Note: the PDK is modified. The flow below ran on IHP SG13G2 with a modified .lib file, in which the cells' delays, pin capacitances and power were randomly rescaled. The results are therefore not those of the original IHP SG13G2. The other PDK files (.lef, .gds, wire RC) are unchanged.

==> src/rtl/regfile_pkg.sv <==
// Shared types and constants for the scoreboarded register file.
// Widths here describe the default configuration; the top module is parametrised.
package regfile_pkg;

    localparam int DEF_DATA_W   = 32;
    localparam int DEF_NUM_REGS = 32;
    localparam int DEF_IDX_W    = $clog2(DEF_NUM_REGS);

    typedef logic [DEF_IDX_W-1:0]  reg_idx_t;
    typedef logic [DEF_DATA_W-1:0] data_t;

    // Register 0 always reads zero and ignores writes and reserves.
    localparam int ZERO_REG = 0;

endpackage

==> src/rtl/regfile_sb_rdport.sv <==
// One combinational read port: zero-register handling, optional write bypass,
// and the pending flag of the selected source.
module regfile_sb_rdport
    import regfile_pkg::*;
#(
    parameter int DATA_W = 32,
    parameter int IDX_W  = 5,
    parameter int BYPASS = 1
) (
    input  logic              rst,
    input  logic [IDX_W-1:0]  src,
    input  logic              load,
    input  logic [IDX_W-1:0]  dest,
    input  logic [DATA_W-1:0] in,
    input  logic [DATA_W-1:0] stored,
    input  logic              stored_pend,
    output logic [DATA_W-1:0] rdata,
    output logic              busy
);

    always_comb begin
        rdata = '0;
        busy  = 1'b0;
        // Reset gating keeps a same-cycle bypassed write from leaking out during rst.
        if (rst || src == IDX_W'(ZERO_REG)) begin
            rdata = '0;
            busy  = 1'b0;
        end else if (BYPASS != 0 && load && dest == src) begin
            rdata = in;
            busy  = 1'b0;
        end else begin
            rdata = stored;
            busy  = stored_pend;
        end
    end

endmodule

==> src/rtl/regfile_sb.sv <==
// Multi-read-port register file with a per-register pending-write scoreboard
// and a registered count of outstanding writes.
module regfile_sb
    import regfile_pkg::*;
#(
    parameter  int DATA_W   = 32,
    parameter  int NUM_REGS = 32,
    parameter  int NUM_RD   = 2,
    parameter  int BYPASS   = 1,
    localparam int IDX_W    = $clog2(NUM_REGS)
) (
    input  logic                           clk,
    input  logic                           rst,
    input  logic                           load,
    input  logic [IDX_W-1:0]               dest,
    input  logic [DATA_W-1:0]              in,
    input  logic                           rsv,
    input  logic [IDX_W-1:0]               rsv_idx,
    input  logic                           flush,
    input  logic [NUM_RD-1:0][IDX_W-1:0]   src,
    output logic [NUM_RD-1:0][DATA_W-1:0]  rdata,
    output logic [NUM_RD-1:0]              rbusy,
    output logic [IDX_W:0]                 pend_cnt
);

    logic [DATA_W-1:0]   regs [NUM_REGS];
    logic [NUM_REGS-1:0] pend;
    logic [NUM_REGS-1:0] pend_nxt;
    logic [IDX_W:0]      cnt_nxt;
    logic                wr_ok;
    logic                rsv_ok;
    logic                cnt_inc;
    logic                cnt_dec;

    assign wr_ok  = load && (dest != IDX_W'(ZERO_REG));
    assign rsv_ok = rsv && (rsv_idx != IDX_W'(ZERO_REG));

    always_comb begin
        pend_nxt = pend;
        if (wr_ok)
            pend_nxt[dest] = 1'b0;
        // Reserve is applied after the write so it wins on a collision.
        if (rsv_ok)
            pend_nxt[rsv_idx] = 1'b1;
        if (flush)
            pend_nxt = '0;
    end

    // Incremental count: a reserve of a clear bit adds one; a write clears a
    // set bit unless the same register is re-reserved in this cycle.
    always_comb begin
        cnt_inc = rsv_ok && !pend[rsv_idx];
        cnt_dec = wr_ok && pend[dest] && !(rsv_ok && rsv_idx == dest);
        if (flush)
            cnt_nxt = '0;
        else
            cnt_nxt = pend_cnt + (IDX_W+1)'(cnt_inc) - (IDX_W+1)'(cnt_dec);
    end

    always_ff @(posedge clk or posedge rst) begin
        if (rst) begin
            for (int i = 0; i < NUM_REGS; i++)
                regs[i] <= '0;
            pend     <= '0;
            pend_cnt <= '0;
        end else begin
            if (wr_ok)
                regs[dest] <= in;
            pend     <= pend_nxt;
            pend_cnt <= cnt_nxt;
        end
    end

    for (genvar p = 0; p < NUM_RD; p++) begin : g_rd
        regfile_sb_rdport #(
            .DATA_W (DATA_W),
            .IDX_W  (IDX_W),
            .BYPASS (BYPASS)
        ) u_rdport (
            .rst         (rst),
            .src         (src[p]),
            .load        (load),
            .dest        (dest),
            .in          (in),
            .stored      (regs[src[p]]),
            .stored_pend (pend[src[p]]),
            .rdata       (rdata[p]),
            .busy        (rbusy[p])
        );
    end

    cnt_matches_pend: assert property (@(posedge clk) disable iff (rst)
        pend_cnt == (IDX_W+1)'($countones(pend)));

endmodule

==> config.mk <==
export PLATFORM = ihp-sg13g2
export DESIGN_NAME = regfile_sb
export DESIGN_NICKNAME = d
export VERILOG_FILES = /design/src/rtl/regfile_pkg.sv /design/src/rtl/regfile_sb_rdport.sv /design/src/rtl/regfile_sb.sv
export SDC_FILE = /design/constraint.sdc
export NUM_CORES = 2
export LEC_CHECK = 0
export CORE_MARGIN = 20
export CORE_UTILIZATION = 58
export CTS_BUF_LIST = sg13g2_buf_8
export CTS_CLUSTER_DIAMETER = 100
export DETAILED_ROUTE_END_ITERATION = 12
export DONT_BUFFER_PORTS = 1
export LIB_FILES = /design/modified/sg13g2_stdcell_typ_1p20V_25C.lib
export PLACE_DENSITY = 0.8
export SKIP_LAST_GASP = 1
export SLEW_MARGIN = 10
export SYNTH_ARGS = -nofsm -noshare
export SYNTH_HDL_FRONTEND = slang
export SYNTH_SLANG_ARGS = --single-unit
==> constraint.sdc <==
create_clock -name clk -period 31.1 [get_ports clk]
set_clock_uncertainty 0.05 [all_clocks]
set_input_delay 1.555 -clock clk [delete_from_list [all_inputs] [get_ports clk]]
set_output_delay 1.555 -clock clk [all_outputs]
set_load 0.01 [all_outputs]
==> ihp-sg13g2_excerpts/config.mk <==
# Excerpt of ihp-sg13g2/config.mk
# A value set with ?= is a default, which the design's own settings replace.
export DONT_USE_CELLS += \
sg13g2_lgcp_1 \
sg13g2_sighold \
sg13g2_slgcp_1 \
sg13g2_dfrbp_2
export IO_PLACER_V ?= Metal2
export IO_PLACER_H ?= Metal3
export MIN_ROUTING_LAYER    ?= Metal2
export MAX_ROUTING_LAYER    ?= Metal5
==> ihp-sg13g2_excerpts/tech.lef <==
# Excerpt of ihp-sg13g2/lef/sg13g2_tech.lef
LAYER Metal1
  TYPE ROUTING ;
  DIRECTION HORIZONTAL ;
  PITCH 0.42 ;
  WIDTH 0.16 ;
END Metal1
LAYER Metal2
  TYPE ROUTING ;
  DIRECTION VERTICAL ;
  PITCH 0.48 ;
  WIDTH 0.20 ;
END Metal2
LAYER Metal3
  TYPE ROUTING ;
  DIRECTION HORIZONTAL ;
  PITCH 0.42 ;
  WIDTH 0.20 ;
END Metal3
LAYER Metal4
  TYPE ROUTING ;
  DIRECTION VERTICAL ;
  PITCH 0.48 ;
  WIDTH 0.20 ;
END Metal4
LAYER Metal5
  TYPE ROUTING ;
  DIRECTION HORIZONTAL ;
  PITCH 0.42 ;
  WIDTH 0.20 ;
END Metal5
# Excerpt of ihp-sg13g2/lef/sg13g2_stdcell.lef
SITE CoreSite
  CLASS CORE ;
  SIZE 0.48 BY 3.78 ;
END CoreSite
==> ihp-sg13g2_excerpts/setRC.tcl <==
# Excerpt of ihp-sg13g2/setRC.tcl
# Resistance in kohm and capacitance in pF, per um of wire. Final timing uses extracted values instead.
set_layer_rc -layer Metal2 -resistance 2.53519E-03 -capacitance 1.69121E-04
set_layer_rc -layer Metal3 -resistance 1.54329E-03 -capacitance 1.82832E-04
set_layer_rc -layer Metal4 -resistance 6.31424E-04 -capacitance 1.66454E-04
set_layer_rc -layer Metal5 -resistance 6.84051E-04 -capacitance 8.57431E-05
set_wire_rc -signal -resistance 2.07259E-03 -capacitance 1.73072E-04
set_wire_rc -clock -resistance 2.48603E-03 -capacitance 1.44812E-04
==> ihp-sg13g2_excerpts/modified/cells.lib <==
/* modified .lib: these are not the original PDK's values */
/* Excerpt of the modified library that the flow read. It holds, for a selection of cell families,
   the type with the most total area after synthesis. Some cells of the worst setup path after
   synthesis are included. Delay tables are given for some arcs of that path, cut to the rows and
   columns near its slews and loads. Where several tables fit an arc's edges, the slowest sets its
   delay; tables that set no delay on this path are left out. The other tables are samples, cut to
   their first index points. Other cells, attributes and tables are omitted. */
/* /design/modified/sg13g2_stdcell_typ_1p20V_25C.lib (modified) */
library (sg13g2_stdcell_typ_1p20V_25C) {
  delay_model : table_lookup;
  capacitive_load_unit (1,pf);
  leakage_power_unit : "1pW";
  time_unit : "1ns";
  voltage_unit : "1V";
  nom_voltage : 1.2;
  power_lut_template (POWER_7x7ds1) {
    variable_1 : input_transition_time;
    variable_2 : total_output_net_capacitance;
  }
  lu_table_template (TIMING_DELAY_7x7ds1) {
    variable_1 : input_net_transition;
    variable_2 : total_output_net_capacitance;
  }
  power_lut_template (passive_POWER_7x1ds1) {
    variable_1 : input_transition_time;
  }
  cell (sg13g2_a21o_1) {
    area : 12.7008;
    pin (X) {
      direction : "output";
      function : "((A1*A2)+B1)";
      max_capacitance : 0.3;
      timing () {
        related_pin : "B1";
        timing_sense : positive_unate;
        timing_type : combinational;
        when : "(A1 * !A2)";
        cell_fall (TIMING_DELAY_7x7ds1) {
          index_1 ("0.0186, 0.0966, 0.174");
          index_2 ("0.001, 0.0234");
          values ( \
            "0.129802, 0.222844", \
            "0.176472, 0.27005", \
            "0.210468, 0.306233" \
          );
        }
      }
    }
    pin (A1) {
      direction : "input";
      capacitance : 0.00334262;
    }
    pin (A2) {
      direction : "input";
      capacitance : 0.00345303;
    }
    pin (B1) {
      direction : "input";
      capacitance : 0.0032369;
    }
  }
  cell (sg13g2_a221oi_1) {
    area : 14.5152;
    cell_leakage_power : 336.233;
    pin (Y) {
      direction : "output";
      function : "!((A1*A2)+(B1*B2)+C1)";
      max_capacitance : 0.3;
      timing () {
        related_pin : "A2";
        timing_sense : negative_unate;
        timing_type : combinational;
        when : "(A1 * B1 * !B2 * !C1)";
        cell_rise (TIMING_DELAY_7x7ds1) {
          index_1 ("0.0186, 0.0966, 0.174");
          index_2 ("0.001, 0.0234");
          values ( \
            "0.170814, 0.458322", \
            "0.214399, 0.503716", \
            "0.244008, 0.53744" \
          );
        }
      }
    }
    pin (A1) {
      direction : "input";
      capacitance : 0.00364886;
    }
    pin (A2) {
      direction : "input";
      capacitance : 0.00369304;
    }
    pin (B1) {
      direction : "input";
      capacitance : 0.00359717;
    }
    pin (B2) {
      direction : "input";
      capacitance : 0.00371533;
    }
    pin (C1) {
      direction : "input";
      capacitance : 0.00351276;
    }
  }
  cell (sg13g2_and2_1) {
    area : 9.072;
    cell_leakage_power : 140.362;
    pin (X) {
      direction : "output";
      function : "(A*B)";
      max_capacitance : 0.3;
      timing () {
        related_pin : "A";
        timing_sense : positive_unate;
        timing_type : combinational;
        cell_rise (TIMING_DELAY_7x7ds1) {
          index_1 ("0.0186, 0.0966, 0.174");
          index_2 ("0.001, 0.0234, 0.039");
          values ( \
            "0.0941424, 0.191816, 0.253875", \
            "0.139852, 0.238908, 0.300858", \
            "0.169848, 0.270077, 0.332348" \
          );
        }
      }
    }
    pin (A) {
      direction : "input";
      capacitance : 0.00381384;
    }
    pin (B) {
      direction : "input";
      capacitance : 0.00380418;
    }
  }
  cell (sg13g2_buf_1) {
    area : 7.2576;
    cell_leakage_power : 129.071;
    pin (X) {
      direction : "output";
      function : "A";
      max_capacitance : 0.3;
      timing () {
        related_pin : "A";
        timing_sense : positive_unate;
        timing_type : combinational;
        cell_rise (TIMING_DELAY_7x7ds1) {
          index_1 ("0.0186, 0.0966");
          index_2 ("0.001, 0.0234");
          values ( \
            "0.0462218, 0.107243", \
            "0.0771661, 0.138782" \
          );
        }
      }
      internal_power () {
        related_pin : "A";
        rise_power (POWER_7x7ds1) {
          index_1 ("0.0186, 0.0966, 0.174");
          index_2 ("0.001, 0.0234");
          values ( \
            "0.00851449, 0.00912539", \
            "0.00811014, 0.00861087", \
            "0.00816675, 0.00853408" \
          );
        }
      }
    }
    pin (A) {
      direction : "input";
      capacitance : 0.0028066;
    }
  }
  cell (sg13g2_buf_2) {
    area : 9.072;
    pin (X) {
      direction : "output";
      function : "A";
      max_capacitance : 0.6;
      timing () {
        related_pin : "A";
        timing_sense : positive_unate;
        timing_type : combinational;
        cell_rise (TIMING_DELAY_7x7ds1) {
          index_1 ("0.0186, 0.0966, 0.174, 0.3294");
          index_2 ("0.0468, 0.078, 0.1296");
          values ( \
            "0.117368, 0.158069, 0.224984", \
            "0.153192, 0.193849, 0.260717", \
            "0.177099, 0.217818, 0.284769", \
            "0.213637, 0.253693, 0.320254" \
          );
        }
      }
    }
    pin (A) {
      direction : "input";
      capacitance : 0.00324788;
    }
  }
  cell (sg13g2_dfrbpq_1) {
    area : 48.9888;
    cell_leakage_power : 719.828;
    pin (Q) {
      direction : "output";
      function : "IQ";
      max_capacitance : 0.3;
      timing () {
        related_pin : "CLK";
        timing_sense : non_unate;
        timing_type : rising_edge;
        cell_rise (TIMING_DELAY_7x7ds1) {
          index_1 ("0.0186, 0.0966");
          index_2 ("0.001, 0.0234, 0.039");
          values ( \
            "0.187574, 0.265867, 0.317846", \
            "0.23266, 0.311642, 0.363761" \
          );
        }
      }
    }
    pin (CLK) {
      direction : "input";
      capacitance : 0.0034898;
      internal_power () {
        rise_power (passive_POWER_7x1ds1) {
          index_1 ("0.0186, 0.0966");
          values ( \
            "0.020768, 0.0200417" \
          );
        }
      }
    }
    pin (D) {
      direction : "input";
      capacitance : 0.00178872;
    }
    pin (RESET_B) {
      direction : "input";
      capacitance : 0.00640919;
    }
    ff (IQ,IQN) {
      clear : "RESET_B'";
      clocked_on : "CLK";
      next_state : "D";
    }
  }
  cell (sg13g2_inv_1) {
    area : 5.4432;
    cell_leakage_power : 118.446;
    pin (Y) {
      direction : "output";
      function : "!(A)";
      max_capacitance : 0.3;
      timing () {
        related_pin : "A";
        timing_sense : negative_unate;
        timing_type : combinational;
        cell_rise (TIMING_DELAY_7x7ds1) {
          index_1 ("0.0186, 0.0966");
          index_2 ("0.001, 0.0234, 0.039");
          values ( \
            "0.027968, 0.11546, 0.174266", \
            "0.0541734, 0.173235, 0.234385" \
          );
        }
      }
    }
    pin (A) {
      direction : "input";
      capacitance : 0.00295347;
    }
  }
  cell (sg13g2_mux2_1) {
    area : 18.144;
    cell_leakage_power : 293.143;
    pin (X) {
      direction : "output";
      function : "(!S*A0)+(S*A1)";
      max_capacitance : 0.3;
      internal_power () {
        related_pin : "S";
        rise_power (POWER_7x7ds1) {
          index_1 ("0.0186, 0.0966, 0.174");
          index_2 ("0.001, 0.0234, 0.039");
          values ( \
            "0.0181535, 0.0189147, 0.0189697", \
            "0.0179709, 0.0186935, 0.0188103", \
            "0.0179085, 0.0184895, 0.0186127" \
          );
        }
      }
    }
    pin (A0) {
      direction : "input";
      capacitance : 0.00417083;
    }
    pin (A1) {
      direction : "input";
      capacitance : 0.00432692;
    }
    pin (S) {
      direction : "input";
      capacitance : 0.00757546;
    }
  }
  cell (sg13g2_mux4_1) {
    area : 38.1024;
    pin (X) {
      direction : "output";
      function : "(A0*(!S0*!S1))+(A1*(S0*!S1))+(A2*(!S0*S1))+(A3*(S0*S1))";
      max_capacitance : 0.3;
      timing () {
        related_pin : "S0";
        timing_sense : negative_unate;
        timing_type : combinational;
        when : "(A2 * !A3 * S1)";
        cell_fall (TIMING_DELAY_7x7ds1) {
          index_1 ("0.0966, 0.174, 0.3294");
          index_2 ("0.001, 0.0234");
          values ( \
            "0.19692, 0.264794", \
            "0.218135, 0.285936", \
            "0.249352, 0.316992" \
          );
        }
      }
    }
    pin (A0) {
      direction : "input";
      capacitance : 0.0041736;
    }
    pin (A1) {
      direction : "input";
      capacitance : 0.00413961;
    }
    pin (A2) {
      direction : "input";
      capacitance : 0.00417158;
    }
    pin (A3) {
      direction : "input";
      capacitance : 0.00426422;
    }
    pin (S0) {
      direction : "input";
      capacitance : 0.0123732;
    }
    pin (S1) {
      direction : "input";
      capacitance : 0.00752707;
    }
  }
  cell (sg13g2_nand2_1) {
    area : 7.2576;
    cell_leakage_power : 145.43;
    pin (Y) {
      direction : "output";
      function : "!(A*B)";
      max_capacitance : 0.3;
      timing () {
        related_pin : "A";
        timing_sense : negative_unate;
        timing_type : combinational;
        cell_rise (TIMING_DELAY_7x7ds1) {
          index_1 ("0.0186, 0.0966, 0.174");
          index_2 ("0.001, 0.0234, 0.039");
          values ( \
            "0.0174929, 0.0668824, 0.100174", \
            "0.0336533, 0.099725, 0.134204", \
            "0.0417181, 0.125747, 0.164344" \
          );
        }
      }
    }
    pin (A) {
      direction : "input";
      capacitance : 0.00300137;
    }
    pin (B) {
      direction : "input";
      capacitance : 0.00309724;
    }
  }
  cell (sg13g2_nor2_1) {
    area : 7.2576;
    cell_leakage_power : 101.167;
    pin (Y) {
      direction : "output";
      function : "!(A+B)";
      max_capacitance : 0.3;
    }
    pin (A) {
      direction : "input";
      capacitance : 0.00319271;
    }
    pin (B) {
      direction : "input";
      capacitance : 0.00306501;
    }
  }
  cell (sg13g2_nor3_1) {
    area : 9.072;
    pin (Y) {
      direction : "output";
      function : "!(A+B+C)";
      max_capacitance : 0.3;
      timing () {
        related_pin : "C";
        timing_sense : negative_unate;
        timing_type : combinational;
        cell_fall (TIMING_DELAY_7x7ds1) {
          index_1 ("0.0966, 0.174");
          index_2 ("0.001, 0.0234");
          values ( \
            "0.0407841, 0.102721", \
            "0.0514369, 0.132257" \
          );
        }
      }
    }
    pin (A) {
      direction : "input";
      capacitance : 0.00316153;
    }
    pin (B) {
      direction : "input";
      capacitance : 0.00317337;
    }
    pin (C) {
      direction : "input";
      capacitance : 0.0030437;
    }
  }
  cell (sg13g2_o21ai_1) {
    area : 9.072;
    cell_leakage_power : 150.702;
    pin (Y) {
      direction : "output";
      function : "!((A1+A2)*B1)";
      max_capacitance : 0.3;
      timing () {
        related_pin : "A1";
        timing_sense : negative_unate;
        timing_type : combinational;
        cell_rise (TIMING_DELAY_7x7ds1) {
          index_1 ("0.0186, 0.0966, 0.174");
          index_2 ("0.001, 0.0234");
          values ( \
            "0.0634994, 0.212446", \
            "0.0905809, 0.24323", \
            "0.10819, 0.269577" \
          );
        }
      }
    }
    pin (A1) {
      direction : "input";
      capacitance : 0.00424815;
    }
    pin (A2) {
      direction : "input";
      capacitance : 0.00420916;
    }
    pin (B1) {
      direction : "input";
      capacitance : 0.00404413;
    }
  }
  cell (sg13g2_or4_1) {
    area : 14.5152;
    cell_leakage_power : 170.029;
    pin (X) {
      direction : "output";
      function : "(A+B+C+D)";
      max_capacitance : 0.3;
      timing () {
        related_pin : "A";
        timing_sense : positive_unate;
        timing_type : combinational;
        cell_rise (TIMING_DELAY_7x7ds1) {
          index_1 ("0.0186, 0.0966, 0.174");
          index_2 ("0.001, 0.0234, 0.039");
          values ( \
            "0.0614705, 0.124844, 0.165052", \
            "0.100673, 0.163907, 0.204129", \
            "0.127763, 0.192121, 0.232197" \
          );
        }
      }
    }
    pin (A) {
      direction : "input";
      capacitance : 0.00287251;
    }
    pin (B) {
      direction : "input";
      capacitance : 0.00277184;
    }
    pin (C) {
      direction : "input";
      capacitance : 0.00273547;
    }
    pin (D) {
      direction : "input";
      capacitance : 0.00264434;
    }
  }
  cell (sg13g2_xnor2_1) {
    area : 14.5152;
    cell_leakage_power : 299.941;
    pin (Y) {
      direction : "output";
      function : "!(A^B)";
      max_capacitance : 0.3;
      timing () {
        related_pin : "A";
        timing_sense : non_unate;
        timing_type : combinational;
        cell_rise (TIMING_DELAY_7x7ds1) {
          index_1 ("0.0186, 0.0966");
          index_2 ("0.001, 0.0234, 0.039");
          values ( \
            "0.0456927, 0.156589, 0.232131", \
            "0.0688278, 0.18361, 0.259458" \
          );
        }
      }
    }
    pin (A) {
      direction : "input";
      capacitance : 0.00601532;
    }
    pin (B) {
      direction : "input";
      capacitance : 0.00544449;
    }
  }
}
(results with the modified .lib)
# Cells and area after synthesis, for the excerpt's cell types
# cell n area_um2
set synth_cell_usage {}
lappend synth_cell_usage {dfrbpq_1 1030 50458.5}
lappend synth_cell_usage {mux2_1 1313 23823.1}
lappend synth_cell_usage {mux4_1 467 17793.8}
lappend synth_cell_usage {buf_1 409 2968.4}
lappend synth_cell_usage {a221oi_1 129 1872.5}
lappend synth_cell_usage {buf_2 122 1106.8}
lappend synth_cell_usage {inv_1 128 696.7}
lappend synth_cell_usage {nor2_1 67 486.3}
lappend synth_cell_usage {a21o_1 32 406.4}
lappend synth_cell_usage {nand2_1 55 399.2}
lappend synth_cell_usage {nor3_1 43 390.1}
lappend synth_cell_usage {and2_1 18 163.3}
lappend synth_cell_usage {xnor2_1 11 159.7}
lappend synth_cell_usage {o21ai_1 10 90.7}
lappend synth_cell_usage {or4_1 2 29.0}
lappend synth_cell_usage {{types not in the excerpt (22)} 231 2603.2}
lappend synth_cell_usage {total 4067 103447.6}

# Cell delays on the worst setup path before layout
# OpenSTA, ideal clock, no wires.
dict set report synth_launch {
  kind {in2out}
  port_arrival_ns 1.5550
}
# cell arc edge_in_out input_transition_ns fanout load_pF arc_delay_ns
set synth_path_arcs {}
lappend synth_path_arcs {buf_1 {A to X} {rise to rise} 0.0000 4 0.0134 0.0726}
lappend synth_path_arcs {buf_2 {A to X} {rise to rise} 0.0592 9 0.0599 0.1531}
lappend synth_path_arcs {buf_2 {A to X} {rise to rise} 0.1216 10 0.1289 0.2676}
lappend synth_path_arcs {buf_2 {A to X} {rise to rise} 0.2512 10 0.1048 0.2703}
lappend synth_path_arcs {mux4_1 {S0 to X} {rise to fall} 0.2067 1 0.0036 0.2327}
lappend synth_path_arcs {a221oi_1 {A2 to Y} {fall to rise} 0.0399 1 0.0031 0.2101}
lappend synth_path_arcs {nor3_1 {C to Y} {rise to fall} 0.1635 1 0.0032 0.0575}
lappend synth_path_arcs {a21o_1 {B1 to X} {fall to fall} 0.0427 1 0.0100 0.1817}
dict set report synth_capture {
  t_arrival_ns 3.0006
  required_time_ns 29.4950
  setup_slack_ns 26.4944
}

(results with the modified .lib)
==> results.txt <==
- Outcome: finished, violations left
- Failing checks: max-capacitance violations, max-fanout violations
- For the worst setup path, the data required time is roughly 30 ns.
- In the final design database the tool counted around 4200 nets.
- TritonCTS built the clock tree.
* Largest cells by area after synthesis: dfrbpq_1, mux2_1, mux4_1
- STA classifies the critical path endpoint as an output port.
* Setup_tns: 0 ns
* Number of placement rows: 111
- Measured in cells, the most critical reg-to-reg path has a length of 8.
- The worst hold path begins at regs[383].
- The H-tree generated during clock tree synthesis spans 5 levels.
- After clock tree synthesis, the repair step resized 0 gates.
- Total CTS buffers: 179
- Unique cell type count in the Yosys netlist: 37
- The number of global-route vias before repair was between 30000 and 40000.
- Worst Hold Depth: 1
- After synthesis, the largest family of logic cells by area is multiplexers.
- After layout, the minimum clock period comes to between 6 and 7 ns.
- Unrepaired setup endpoints after global routing: no
* Worst-Skew Late Latency: 0.44 ns
* Multiplexer area fraction after synthesis: 0.402
* Register bit count reported by yosys: between 1000 and 1500
- Post-CTS Setup Bufs: 0
* Nets in the synthesized netlist: ~4100
- The die covers about 0.21 sq mm.
* Dominant synthesized flop cell: dfrbpq_1
* Number of max-fanout violations in the final report: 2
* Syn. warnings: 1
- Clock transition at the register clock pins on the worst setup and hold paths after CTS: about 0.03 ns
- In this run the worst path has a maximum fanout of between 40 and 50.
* Critical Path Start Type: input port
- Relative slew slack: 0.324
- Die X: ~460 um
- Critical path class: input port to output port
- The die is about 460 um tall.
* Total via count in the routed design: between 30000 and 40000
- In the final layout, the share of cells above drive strength 1 is 0.0472.
- The share of synthesized area in the top cell type comes to 0.488.
- After floorplanning, the core was sized to cover ~0.18 sq mm.
- DRC violations left: 0
* Critical path's top delay family: buffers and inverters
- For this run, the top clock speed supported by timing is between 100 and 150 MHz.
- The initial utilization of the core area, before any placement, comes to 0.584.
* GRT Overall Usage: 0.133
- Gate count after technology mapping: 4067
* Worst reg2reg startpoint: pend[11]
- Violation count after the first detailed-route iteration: between 2000 and 3000
- 0 antenna diodes ended up in the layout.
- Post-synthesis simple-gate area fraction: 0.0206
- Class of the most critical hold timing path: flop to flop
- Maximum number of pins on one net before global-route repair: 233
- Mean post-synth cell area: 25.4 sq um
* Compound-cell area share of the yosys netlist: 0.0376
- Summed over all layers, the routed wires come to around 230 mm.
* Sequential area share after synthesis: 0.488
- Wire per inst: 56.1 um
- Tap Count: 0
- Max incr delay on CP: 0.44 ns
* Most frequent cell on the critical path: buf_1
* Last weighted congestion value of the routability-driven placer: ~0.5
* Ordered cell list for the critical path: buf_8, buf_1, buf_1, buf_1, buf_1, nor2b_1, buf_1, buf_1, buf_1, a221oi_1, a21oi_1, mux4_1, a22oi_1, inv_1
- Buffers inserted to repair hold after CTS numbered 0.
- The largest individual stage delay along the critical path comes from the cell buf_1.
- The endpoint identified for the worst register-to-register timing path is pend_cnt[4].
- Peak supply drop: 0.000700 V
- The tool flagged a number of max-cap violations equal to 1.
* Final count of negative-setup-slack endpoints: 0
- Antenna Nets Post-Route: 0
- Static leakage: around 7900 nW
* Number of detailed-route iterations in the first pass: 5
* End point of the worst hold path: regs[383]
- Total Power Consumption: about 6 mW
* Clock root cell: buf_8
- The first global-routing pass estimated 327 mm of wire.
- Summed over all nets, the half-perimeter wirelength after detailed placement is roughly 150 mm.
* Number of pins with negative max-slew slack in the final report: 0
* Largest area contributor in the synthesized netlist: dfrbpq_1
- The clock drives 1030 sinks.
- The critical path contains buffers and inverters numbering 9 combined.
* Overflow left after global routing: 0
* Clock Path Buffers: 4
- Area growth from synthesis to final layout: 2.76%
- The final-report hold violation count came to 0.
- In the finished design, the share of the clock period the worst path needs comes to 0.225.
- R2R setup slack: just under 30 ns
- Power density of the placed cells: 56.2 mW/mm^2
* Routed via count divided by cell count: a little under 9
- In this run the cell area of the synthesized design comes to ~0.10 sq mm.
- In this run the count of I/O pins placed on the die edge is between 100 and 150.
- Count of port buffers added during placement: 0
* Data arrival time of the worst path: about 5.4 ns
- XOR/XNOR share of the synthesized area: 0.00225
- Antenna violations before repair: 1
- For the pin with the worst max-slew slack, the measured transition is about 1.7 ns.
-- through the flow --
stage	utilization	cells	setup slack [ns]	hold slack (ns)	area, sq um
after floorplan	-	4067	13.99	0.279	103000
after global placement	0.574	3883	24.38	0.310	102000
final	0.600	4107	24.11	0.322	106000
after CTS	0.599	4068	24.19	0.324	106000
after detailed placement	0.574	3884	24.43	0.313	102000
after global routing	0.600	4107	23.67	0.334	106000
-- sequential cells by signal (all words and copies together) (netlist names) --
signal / count
pend_cnt: 6
pend: 32
regs: 992
-- logic make-up after synthesis --
| group | Yosys count |
|---|---|
| compound gates | 318 |
| mux | 1780 |
| simple gates | 249 |
| buf+inv | 674 |
| flops | 1030 |
| xor+xnor | 16 |
-- cell usage in the layout (no fill, tap or decap) --
master,netlist,final
nor3_1,43,43
buf_8,4,184
nand3b_1,2,2
nand3_1,12,12
nand2_1,55,55
dfrbpq_1,1030,1030
or2_1,1,1
inv_1,128,128
inv_8,0,1
nor2b_1,16,16
buf_1,409,399
nor4_1,3,3
nand2b_1,7,7
or3_1,1,1
nor2_1,67,67
or4_1,2,2
o21ai_1,10,10
mux2_1,1313,1313
nor3_2,3,3
nand2_2,1,1
mux4_1,467,467
nor2_2,1,1
and2_1,18,18
inv_2,1,2
a221oi_1,129,129
xor2_1,5,5
a22oi_1,107,107
xnor2_1,11,11
and2_2,1,1
and3_1,3,3
a21oi_1,40,40
a21o_1,32,32
nand4_1,10,10
and4_1,2,2
nor2b_2,1,1
-- final cells by class --
type / instances / area (sq um)
Fill cell: 7918 / 70700
Inverter: 129 / 706
Multi-Input combinational cell: 2363 / 47900
Sequential cell: 1030 / 50500
Timing Repair Buffer: 401 / 2940
Clock inverter: 2 / 23.6
Clock buffer: 182 / 4290
-- Yosys cell counts, drive strengths merged, types with 7 or more instances --
master and n:
a22oi 107, mux4 467, buf 545, dfrbpq 1030
a21o 32, nand3 12, inv 129, xnor2 11
and2 19, mux2 1313, nand2 56, a21oi 40
nand2b 7, nor3 46, nor2b 17, nand4 10
nor2 68, o21ai 10, a221oi 129
-- worst max path at each step --
stage | from | end | slack [ns] | cells past startpoint
floorplan | rst | pend[0] | 13.99 | 1
global placement | src[0] | rdata[16] | 24.38 | 8
detailed placement | src[5] | rdata[37] | 24.43 | 10
CTS | src[5] | rdata[37] | 24.19 | 10
global route | src[0] | rdata[16] | 23.67 | 8
finish | src[5] | rdata[37] | 24.11 | 14
-- metal layers --
metal   track usage  routed length [um]  up-vias
Metal1            -                   -    16800
Metal2        0.311              112000    18300
Metal3        0.225              109000     1179
Metal4      0.00257                9040       32
Metal5     0.000157                 324        -
-- power by group --
group	total [mW]	internal [mW]	switching [mW]
Sequential	4.14	3.98	0.164
Clock	1.06	0.647	0.402
Combinational	0.777	0.595	0.181
Total	5.97	5.22	0.747
Note: power is estimated with default switching activity, not from simulation.
